[src/rtl/mux1hot_pkg.sv]
// mux1hot_pkg: shared occupancy encoding and select helpers for mux1hot_pipe
//   MAX_N      : widest select vector the helper functions accept
//   ST_*       : skid occupancy; bit0 = main entry valid, bit1 = skid entry valid
//   is_onehot  : exactly one bit set
//   lowest_set : isolates the lowest set bit (zero stays zero)
package mux1hot_pkg;
   localparam int MAX_N = 64;
   localparam logic [1:0] ST_EMPTY = 2'b00;
   localparam logic [1:0] ST_ONE   = 2'b01;
   localparam logic [1:0] ST_FULL  = 2'b11;
   function automatic logic is_onehot(input logic [MAX_N-1:0] v);
      return (v != '0) && ((v & (v - MAX_N'(1))) == '0);
   endfunction
   function automatic logic [MAX_N-1:0] lowest_set(input logic [MAX_N-1:0] v);
      return v & (~v + MAX_N'(1));
   endfunction
endpackage

[src/rtl/mux1hot_skid.sv]
// mux1hot_skid: two-entry skid buffer, full throughput with a registered in_ready
//   clk, rst (async, active-high)
//   in_data/in_valid/in_ready    : upstream beat; in_ready is the inverted skid-valid flop
//   out_data/out_valid/out_ready : downstream beat, driven straight from the main entry
module mux1hot_skid
   import mux1hot_pkg::*;
#(
   parameter int WIDTH = 8
) (
   input  logic             clk,
   input  logic             rst,
   input  logic [WIDTH-1:0] in_data,
   input  logic             in_valid,
   output logic             in_ready,
   output logic [WIDTH-1:0] out_data,
   output logic             out_valid,
   input  logic             out_ready
);
   logic [1:0]       r_state;
   logic [WIDTH-1:0] r_main;
   logic [WIDTH-1:0] r_skid;
   logic             w_acc;
   logic             w_xfer;
   logic [1:0]       w_next;
   assign in_ready  = ~r_state[1];
   assign out_valid = r_state[0];
   assign out_data  = r_main;
   assign w_acc     = in_valid & in_ready;
   assign w_xfer    = out_valid & out_ready;
   always_comb begin
      w_next = (r_state == ST_EMPTY) ? (w_acc ? ST_ONE : ST_EMPTY) :
               (r_state == ST_ONE)   ? ((w_acc && !w_xfer) ? ST_FULL :
                                        (!w_acc && w_xfer) ? ST_EMPTY : ST_ONE) :
                                       (w_xfer ? ST_ONE : ST_FULL);
   end
   always_ff @(posedge clk or posedge rst) begin
      if (rst) begin
         r_state <= ST_EMPTY;
         r_main  <= '0;
         r_skid  <= '0;
      end else begin
         r_state <= w_next;
         // skid refills main on a transfer; otherwise a new beat lands in main when it frees up
         if (w_xfer && r_state[1])
            r_main <= r_skid;
         else if (w_acc && (!r_state[0] || w_xfer))
            r_main <= in_data;
         if (w_acc && r_state[0] && !w_xfer)
            r_skid <= in_data;
      end
   end
endmodule

[src/rtl/mux1hot_pipe.sv]
// mux1hot_pipe: pipelined one-hot N:1 mux behind a valid/ready skid buffer
//   clk, rst (async, active-high)
//   in_data[N*WIDTH], in_sel[N], in_valid, in_ready : upstream beat and select
//   out_data[WIDTH], out_valid, out_ready          : registered selected data
//   err, err_cnt[CNT_W]                            : dropped illegal-select pulse / saturating count
//   MUX1HOT_SEL_CHECK_EN: when defined, illegal selects are dropped and counted;
//   otherwise the lowest set select bit wins and err/err_cnt are tied to 0
module mux1hot_pipe
   import mux1hot_pkg::*;
#(
   parameter int WIDTH = 8,
   parameter int N     = 4,
   parameter int CNT_W = 8
) (
   input  logic               clk,
   input  logic               rst,
   input  logic [N*WIDTH-1:0] in_data,
   input  logic [N-1:0]       in_sel,
   input  logic               in_valid,
   output logic               in_ready,
   output logic [WIDTH-1:0]   out_data,
   output logic               out_valid,
   input  logic               out_ready,
   output logic               err,
   output logic [CNT_W-1:0]   err_cnt
);
   logic [N-1:0]     w_sel;
   logic [WIDTH-1:0] w_mux;
   logic             w_skid_valid;
   // masking to the lowest bit keeps the AND-OR tree a true mux even for multi-hot selects
   assign w_sel = N'(lowest_set(MAX_N'(in_sel)));
   always_comb begin
      w_mux = '0;
      for (int i = 0; i < N; i++)
         w_mux = w_mux | (in_data[i*WIDTH +: WIDTH] & {WIDTH{w_sel[i]}});
   end
`ifdef MUX1HOT_SEL_CHECK_EN
   logic             w_legal;
   logic             w_drop;
   logic             r_err;
   logic [CNT_W-1:0] r_cnt;
   assign w_legal      = is_onehot(MAX_N'(in_sel));
   // an illegal beat is still accepted upstream but never enters the buffer
   assign w_skid_valid = in_valid & w_legal;
   assign w_drop       = in_valid & in_ready & ~w_legal;
   always_ff @(posedge clk or posedge rst) begin
      if (rst) begin
         r_err <= 1'b0;
         r_cnt <= '0;
      end else begin
         r_err <= w_drop;
         if (w_drop && r_cnt != '1)
            r_cnt <= r_cnt + CNT_W'(1);
      end
   end
   assign err     = r_err;
   assign err_cnt = r_cnt;
`else
   assign w_skid_valid = in_valid;
   assign err          = 1'b0;
   assign err_cnt      = '0;
`endif
   mux1hot_skid #(.WIDTH(WIDTH)) u_skid (
      .clk      (clk),
      .rst      (rst),
      .in_data  (w_mux),
      .in_valid (w_skid_valid),
      .in_ready (in_ready),
      .out_data (out_data),
      .out_valid(out_valid),
      .out_ready(out_ready)
   );
endmodule

[config.mk]
export PLATFORM = asap7
export DESIGN_NAME = mux1hot_pipe
export DESIGN_NICKNAME = d
export VERILOG_FILES = /design/src/rtl/mux1hot_pkg.sv /design/src/rtl/mux1hot_skid.sv /design/src/rtl/mux1hot_pipe.sv
export SDC_FILE = /design/constraint.sdc
export NUM_CORES = 1
export LEC_CHECK = 0
export BUFFER_PORTS_ARGS = -buffer_cell BUFx2_ASAP7_75t_R
export CAP_MARGIN = 10
export CORE_MARGIN = 0.5
export CORE_UTILIZATION = 25
export CORNER = BC
export CTS_CLUSTER_SIZE = 25
export DETAILED_ROUTE_END_ITERATION = 12
export PLACE_DENSITY_LB_ADDON = 0.25
export SLEW_MARGIN = 20
export SYNTH_ARGS = -nofsm -noshare
export SYNTH_HDL_FRONTEND = slang
export SYNTH_SLANG_ARGS = --single-unit
[constraint.sdc]
# times in ps, capacitances in fF
create_clock -name clk -period 245 [get_ports clk]
set_input_delay 24.5 -clock clk [delete_from_list [all_inputs] [get_ports clk]]
set_output_delay 24.5 -clock clk [all_outputs]
set_load 10 [all_outputs]
==> results of run 1 <==
## power by group
group          switching [mW]  leakage [nW]  total [mW]  internal (mW)
clock                  0.0349         0.283      0.0699         0.0349
sequential             0.0194          2.16       0.161          0.142
combinational           0.135          8.08       0.222         0.0868
## per-stage QoR
stage / setup WS, ps / cell area (um2) / cells / util, %
after global routing: 65.4 / 23.9 / 266 / 33.3
after detailed placement: 75.8 / 23.5 / 262 / 32.7
after CTS: 73.3 / 23.9 / 266 / 33.3
after global placement: 78.3 / 23.5 / 262 / 32.7
final: 73.5 / 23.9 / 266 / 33.3
after floorplan: 47.0 / 19.7 / 166 / -
## sequential cells by signal (all words and copies together), names as in the netlist
register / cells
u_skid.r_state: 2
u_skid.r_skid: 8
u_skid.out_data: 8
## layout make-up
class                   count  area (um2)
flip-flops and latches     18        6.82
inverters                  23        1.18
fillers                   375        48.0
repair buffers             51        3.75
tie cells                  27        1.18
multi-input cells          81        8.78
well taps                  62        1.81
clock buffers               4       0.394
## final timing paths
kind | start | endpoint | slack (ps) | cells after the start
hold / removal | in_data[26] | u_skid.out_data[2] | 4 | 2
setup / recovery | u_skid.r_state[1] | u_skid.r_skid[1] | 73 | 4
hold reg to reg | u_skid.r_skid[0] | u_skid.r_skid[0] | 49 | 2
max in group asynchronous | rst | u_skid.out_data[3] | 213 | 2
min in group asynchronous | rst | u_skid.out_data[1] | 13 | 2
setup reg to reg | u_skid.r_state[1] | u_skid.r_skid[1] | 73 | 4
## worst max-delay path, stage by stage (launching register included)
cell and delay (ps):
DFFASRHQNx1 51, INVx3 7, OR4x1 62, NAND2x1 20, OA21x2 18
## cell usage in the layout (no fill, tap or decap), types with 2 or more instances in the layout
cell	n
AND2x2	3
AND3x1	3
AO21x1	15
AO221x1	6
AO221x2	6
AO22x1	2
AO32x1	8
BUFx2	52
BUFx3	2
DFFASRHQNx1	18
INVx1	20
NAND2x1	8
NOR2x1	6
OA21x2	13
OA22x2	2
OR2x4	2
TIEHIx1	18
TIELOx1	9
## per-layer routing
metal / GRT usage (%) / share of wire, %
M4: 2.45 / 12
M6: 0 / 0
M2: 13.3 / 42
M7: 0 / 0
M3: 10.0 / 42
M5: 2.22 / 3.5
## cells by family after synthesis
kind of cell | synth area share (%)
AND/OR/NAND/NOR | 13.8
AO/OA/AOI/OAI | 33.2
other | 0.469
flip-flops | 36.6
buffers and inverters | 15.9
==> results.toml, run 1 <==
[timing]
rsz0062_at_grt = "false"
max_slew_margin_pct = 65.8
fin_worst_skew_ps = 2.26
clock.fmax_mhz = 5830
layout_min_cycle_time_ps = 172
tightest_slew_ps = 109
hold_violations = 0
drv_slew = 0
setup_viol = 0
period_share_pct = 70.0
setup_tns_ps = 0
worst_hold_slack_ps = 4.32

[clock_tree]
clk_pin_slew_ps = 23
cts_root_buf = "BUFx2"
h-tree-depth = 1
cts-resized-gates = 0
clock-sinks = 18
cts_setup_buffers = 0
clk_path_buf_depth = 2
cts_hold_buf = 0
insertion_delay_ps = 33
cts_tree = "built"
numCtsBuffers = 3

[die]
die_w_um = 9.64
core_area_um2 = 71.9
initial_utilization_pct = 25.9
dieArea_um2 = 92.9
die_h_um = 9.64
rows = 31
ios = 59

[hold_path]
hp-class = "in2reg"

[drt]
drtPass1Iterations = 2
ant_nets = 0
wl_m2_um = 166
drc = 0
drt_iter0_drc = 50
dr_wl_m3_um = 168
via_per_inst = 5.44
m4WireLength_um = 48
routedWlPerCell_um = 1.50
wl_um = 398
vias = 1448

[pwr]
vdd_drop_max_uv = 2890
power_density_nw_per_um2 = 19000
p_total_uw = 453
p_leak_nw = 10.5

[final_layout]
diodes = 0
nNetsFinal = 245
drive_gt1_share_pct = 43.1
area_growth_pct = 28.2

[yosys]
synthCells = 141
synth_ff_type = "DFFASRHQNx1"
synth_area_um2 = 18.6
yosys-top-cells-area = "DFFASRHQNx1 (37%), OA21x2 (7.1%), AO21x1 (7.0%)"
netlist.area_leader.share_pct = 36.6
ys_ff_latch = 18
synthMostInstantiatedCell = "INVx1"
syn_avg_cell_area_um2 = 0.132
seq_area_frac_synth_pct = 36.6
yosys-top-cells-count = "INVx1 (20), DFFASRHQNx1 (18), AO21x1 (15)"
yosys_warnings = 1
yosys.area.top_type = "DFFASRHQNx1"
synth_cell_types = 31
synthArstFlopShare_pct = 100

[placed_design]
hpwl_um = 317
numPortBuffers = 49
gp_congestion = 0.519

[setup_path]
cp_max_fo = 16
endpoint_kind = "flop"
cp-start-kind = "flop"
worst_ep_arrival_time_ps = 193
critical_path_class = "reg2reg"
required_ps = 266

[global_route]
grtUsageTotal_pct = 5.69
grt_pass1_wl_um = 652
overflow = 0
grt_max_degree = 19
grt_pass1_vias = 1475

[run_status]
outcome = "finished clean"

[flow_run]
maxCapViolations = 0
(Power assumes the default switching activity.)
==> run 2: changes to the inputs <==
ABC_AREA = 1   (was unset)
clock period = 170 ps   (was 245 ps; I/O delays follow)
==> run 2 against run 1 <==
  * Total power rose by 68%
  * Worst setup slack got worse by 65 ps
  * Critical path type is now reg2out
  * Clock-buffer cell count did not move
  * Wire length rose by 12%
  * Core utilization fell by 0.19 points
==> results.toml, run 2 <==
[run_status]
outcome = "finished clean"

[setup_path]
worstSetupStartpoint = "u_skid.r_state[0]"
crit_path_end = "out_valid"
reg2reg_to = "u_skid.out_data[2]"
required_ps = 153
r2r_slack_ps = 9
cp-start-kind = "flop"
endpoint_kind = "output pin"
worst_ep_arrival_time_ps = 144
cp_max_fo = 9
rr_worst_depth = 4
critical_path_class = "reg2out"
r2r_start = "u_skid.r_state[1]"

[clock_tree]
cts_tree = "built"
insertion_delay_ps = 34
h-tree-depth = 1
clk_pin_slew_ps = 24
clk_path_buf_depth = 2
clock-sinks = 18
cts_root_buf = "BUFx2"
cts_hold_buf = 0
numCtsBuffers = 3

[hold_path]
hp-class = "in2reg"

[drt]
routedWlPerCell_um = 1.45
drc = 0
via_per_inst = 5.12
drt_iter0_drc = 6
wl_um = 447
vias = 1581
drtPass1Iterations = 2
ant_nets = 0

[timing]
setup_tns_ps = 0
hold_violations = 0
tightest_slew_ps = 114
worst_hold_slack_ps = 2.82
layout_min_cycle_time_ps = 161
max_slew_margin_pct = 64.5
fin_worst_skew_ps = 2.43
rsz0062_at_grt = "false"
clock.fmax_mhz = 6190
drv_slew = 0
setup_viol = 0
period_share_pct = 95.0
setup_ws_ps = 8.58

[yosys]
synth_area_um2 = 22.1
seq_area_frac_synth_pct = 30.8
yosys-top-cells-area = "DFFASRHQNx1 (31%), NAND2x1 (10%), AOI21x1 (8.4%)"
synthArstFlopShare_pct = 100
synthMostInstantiatedCell = "INVx1"
ys_ff_latch = 18
yosys-top-cells-count = "INVx1 (28), NAND2x1 (26), DFFASRHQNx1 (18)"
yosys.area.top_type = "DFFASRHQNx1"
synthCells = 172
yosys_warnings = 1
synth_ff_type = "DFFASRHQNx1"
synth_cell_types = 23
syn_avg_cell_area_um2 = 0.129
netlist.area_leader.share_pct = 30.8

[final_layout]
layout.cells.most_common = "BUFx2"
area_growth_pct = 28.1
nNetsFinal = 282
instances_no_fill = 309
mostFrequentLayoutCells = "BUFx2 (51), INVx1 (28), NAND2x1 (26), DFFASRHQNx1 (18), TIEHIx1 (18)"
diodes = 0
fin_util_pct = 33.1
drive_gt1_share_pct = 36.1

[placed_design]
hpwl_um = 361
gp_congestion = 0.524
numPortBuffers = 49
place_worst_setup_slack_ps = 12.3
place_inst = 305

[flow_run]
maxCapViolations = 0

[die]
ios = 59
rows = 34
die_h_um = 10.4
die_w_um = 10.4
core_area_um2 = 85.8
initial_utilization_pct = 25.8
dieArea_um2 = 108

[global_route]
grt_pass1_wl_um = 737
grt_pass1_vias = 1624
overflow = 0
grt_max_degree = 19
grtUsageTotal_pct = 5.38

[pwr]
p_leak_nw = 14.1
power_density_nw_per_um2 = 26800
vdd_drop_max_uv = 4800
## run 2: changes by cell type in the layout (fill, tap and decap cells not counted), moves of 6 or more
| cell | change |
|---|---|
| OAI21x1 | +16 |
| AO221x1 | -6 |
| NOR3x1 | +8 |
| AO221x2 | -6 |
| NAND2x1 | +18 |
| AO21x1 | -14 |
| AO32x1 | -8 |
| OA21x2 | -13 |
| INVx1 | +8 |
| NAND3x1 | +8 |
| NAND2x2 | +9 |
| AOI21x1 | +15 |
## run 2: through the flow
| step | power [mW] | cell area (um2) |
|---|---|---|
| after floorplan | 0.588 | 23.2 |
| after global placement | 0.662 | 28.0 |
| after detailed placement | 0.664 | 28.0 |
| after CTS | 0.765 | 28.4 |
| after global routing | 0.786 | 28.4 |
| final | 0.760 | 28.4 |
## run 2: final cells by class
| class | count | area (um2) |
|---|---|---|
| sequential | 18 | 6.82 |
| clock buffer | 4 | 0.394 |
| inverter | 31 | 1.49 |
| timing repair buffer | 53 | 3.99 |
| tie | 27 | 1.18 |
| fill | 486 | 57.4 |
| tap | 68 | 1.98 |
| multi-input combinational | 108 | 12.5 |
## run 2: worst min path at each step
stage	slack [ps]	to	start	depth (start not counted)
after floorplan	26	u_skid.r_state[0]	in_valid	1
after global placement	41	u_skid.r_state[0]	in_valid	2
after detailed placement	41	u_skid.r_state[0]	in_valid	2
after CTS	2	u_skid.r_state[0]	in_valid	2
after global routing	0.6	u_skid.r_state[0]	in_valid	2
final	3	u_skid.r_state[0]	in_valid	2
## run 2: repair_timing
item                       4_1_cts  5_1_grt
setup endpoints to repair        0        1
setup buffers                    0        0
resized for setup                0        1
## run 2: power by group
group	leakage (nW)	internal [mW]	total (mW)	switching (mW)
clock	0.283	0.0504	0.103	0.0523
combinational	11.8	0.129	0.427	0.298
sequential	2.03	0.212	0.230	0.0183
total	14.1	0.391	0.760	0.369
## run 2: kinds of logic after synthesis
family / Yosys count / synth area share, %
other: 2 / 0.395
and+or+nand+nor: 75 / 39.2
AOI/OAI and AO/OA: 33 / 17.2
buffers and inverters: 44 / 12.3
DFF: 18 / 30.8
## run 2: critical path: stages, from the launching register on
cell and delay (ps):
DFFASRHQNx1 54, INVx2 11, BUFx3 20, BUFx3 24
## run 2: routing by layer
metal  wire length (um)  GRT usage (%)  part of all wire [%]  vias up
M1                    -              -                     -      647
M2                  193           12.2                    43      827
M3                  207           10.4                    46       87
M4                   29           1.70                   6.5       20
M5                   17           1.92                   3.8        0
M6                    0              0                     0        0
M7                    0              0                     0        -
==> run 3: changes to the inputs <==
REMOVE_ABC_BUFFERS = 1   (was unset)
==> run 3 against run 2 <==
  * Core utilization fell by 0.085 points
  * Total power fell by 4.1%
  * Critical endpoint unchanged
  * Fmax fell by 1.3%
  * Highest routed layer unchanged
  * Via count fell by 2.1%
  * Global-route usage fell by 0.13 points
  * Sequential cell count did not move
  * Sequential power barely moved
==> results.toml, run 3 (same netlist as run 2, synthesis figures left out) <==
[run_status]
outcome = "finished clean"

[die]
rows = 34
initial_utilization_pct = 25.8
die_w_um = 10.4
ios = 59
dieArea_um2 = 108
core_area_um2 = 85.8
die_h_um = 10.4

[drt]
vias = 1548
via_per_inst = 4.99
drt_iter0_drc = 32
routedWlPerCell_um = 1.39
wl_um = 430
drtPass1Iterations = 3
drc = 0
ant_nets = 0

[timing]
clock.fmax_mhz = 6110
worst_hold_slack_ps = 4.35
max_slew_margin_pct = 63.4
hold_violations = 0
rsz0062_at_grt = "false"
setup_tns_ps = 0
setup_ws_ps = 6.44
period_share_pct = 96.2
layout_min_cycle_time_ps = 164
setup_viol = 0
drv_slew = 0
fin_worst_skew_ps = 1.69
tightest_slew_ps = 117

[final_layout]
diodes = 0
instances_no_fill = 310
drive_gt1_share_pct = 36.4
stdcell_area_um2 = 28.3
area_growth_pct = 27.8
fin_util_pct = 33.0
layout.cells.most_common = "BUFx2"
mostFrequentLayoutCells = "BUFx2 (52), INVx1 (28), NAND2x1 (26), DFFASRHQNx1 (18), TIEHIx1 (18)"
nNetsFinal = 284

[hold_path]
hp-class = "in2reg"

[global_route]
grt_pass1_vias = 1628
grtUsageTotal_pct = 5.25
grt_pass1_wl_um = 725
overflow = 0
grt_max_degree = 19

[pwr]
power_density_nw_per_um2 = 25800
vdd_drop_max_uv = 6060
p_leak_nw = 14.0
p_total_uw = 729

[setup_path]
critical_path.slowest_cell = "DFFASRHQNx1"
endpoint_kind = "output pin"
cp_max_fo = 9
crit_path_cell_trace = "INVx2, BUFx3, BUFx2"
worst_ep_arrival_time_ps = 147
required_ps = 153
cp_slowest_stage_delay_ps = 54
critical_path_class = "reg2out"
cp-start-kind = "flop"

[clock_tree]
cts-resized-gates = 0
cts_tree = "built"
numCtsBuffers = 3
cts_hold_buf = 0
clk_pin_slew_ps = 22
h-tree-depth = 1
clk_path_buf_depth = 2
clock-sinks = 18
cts_root_buf = "BUFx2"
cts_setup_buffers = 0
insertion_delay_ps = 32

[placed_design]
post_dp_cell_area_um2 = 28.1
numPortBuffers = 49
place_worst_setup_slack_ps = 11.9
place_inst = 307
gp_congestion = 0.530
hpwl_um = 360

[flow_run]
maxCapViolations = 0
## run 3: changes by cell type in the layout (fill, tap and decap cells not counted), sizes merged
cell	delta
BUF	+1
## run 3: layout make-up
type	count	area, um2
fillers	453	57.5
inverters	31	1.49
multi-input cells	108	12.5
repair buffers	55	4.10
flip-flops and latches	18	6.82
clock buffers	3	0.219
well taps	68	1.98
tie cells	27	1.18
## run 3: worst max-delay path: cells and delay by family (launching register included)
| kind | cells | cell delay, ps |
|---|---|---|
| flip-flops | 1 | 54 |
| buffers and inverters | 3 | 59 |
## run 3: path summary, 6_finish.rpt
| path | start | slack [ps] | endpoint | depth (start not counted) |
|---|---|---|---|---|
| max reg2reg | u_skid.r_state[1] | 9 | u_skid.out_data[6] | 4 |
| min reg2reg | u_skid.out_data[4] | 51 | u_skid.out_data[4] | 3 |
| max | u_skid.r_state[0] | 6 | out_valid | 3 |
| min | in_valid | 4 | u_skid.r_state[0] | 2 |
| min in group asynchronous | rst | 9 | u_skid.r_skid[3] | 2 |
| max in group asynchronous | rst | 142 | u_skid.r_state[0] | 2 |
## run 3: report_power, final
group          internal (mW)  switching [mW]
registers              0.212          0.0177
clock network         0.0242          0.0486
logic                  0.130           0.297
## run 3: metal layers
metal	share of wire (%)	track usage, %	wire length [um]	up-vias
M1	-	-	-	650
M7	0	0	0	-
M2	41	11.9	177	794
M4	8.4	1.89	36	24
M3	46	9.94	199	80
M5	3.7	2.07	16	0
M6	0	0	0	0
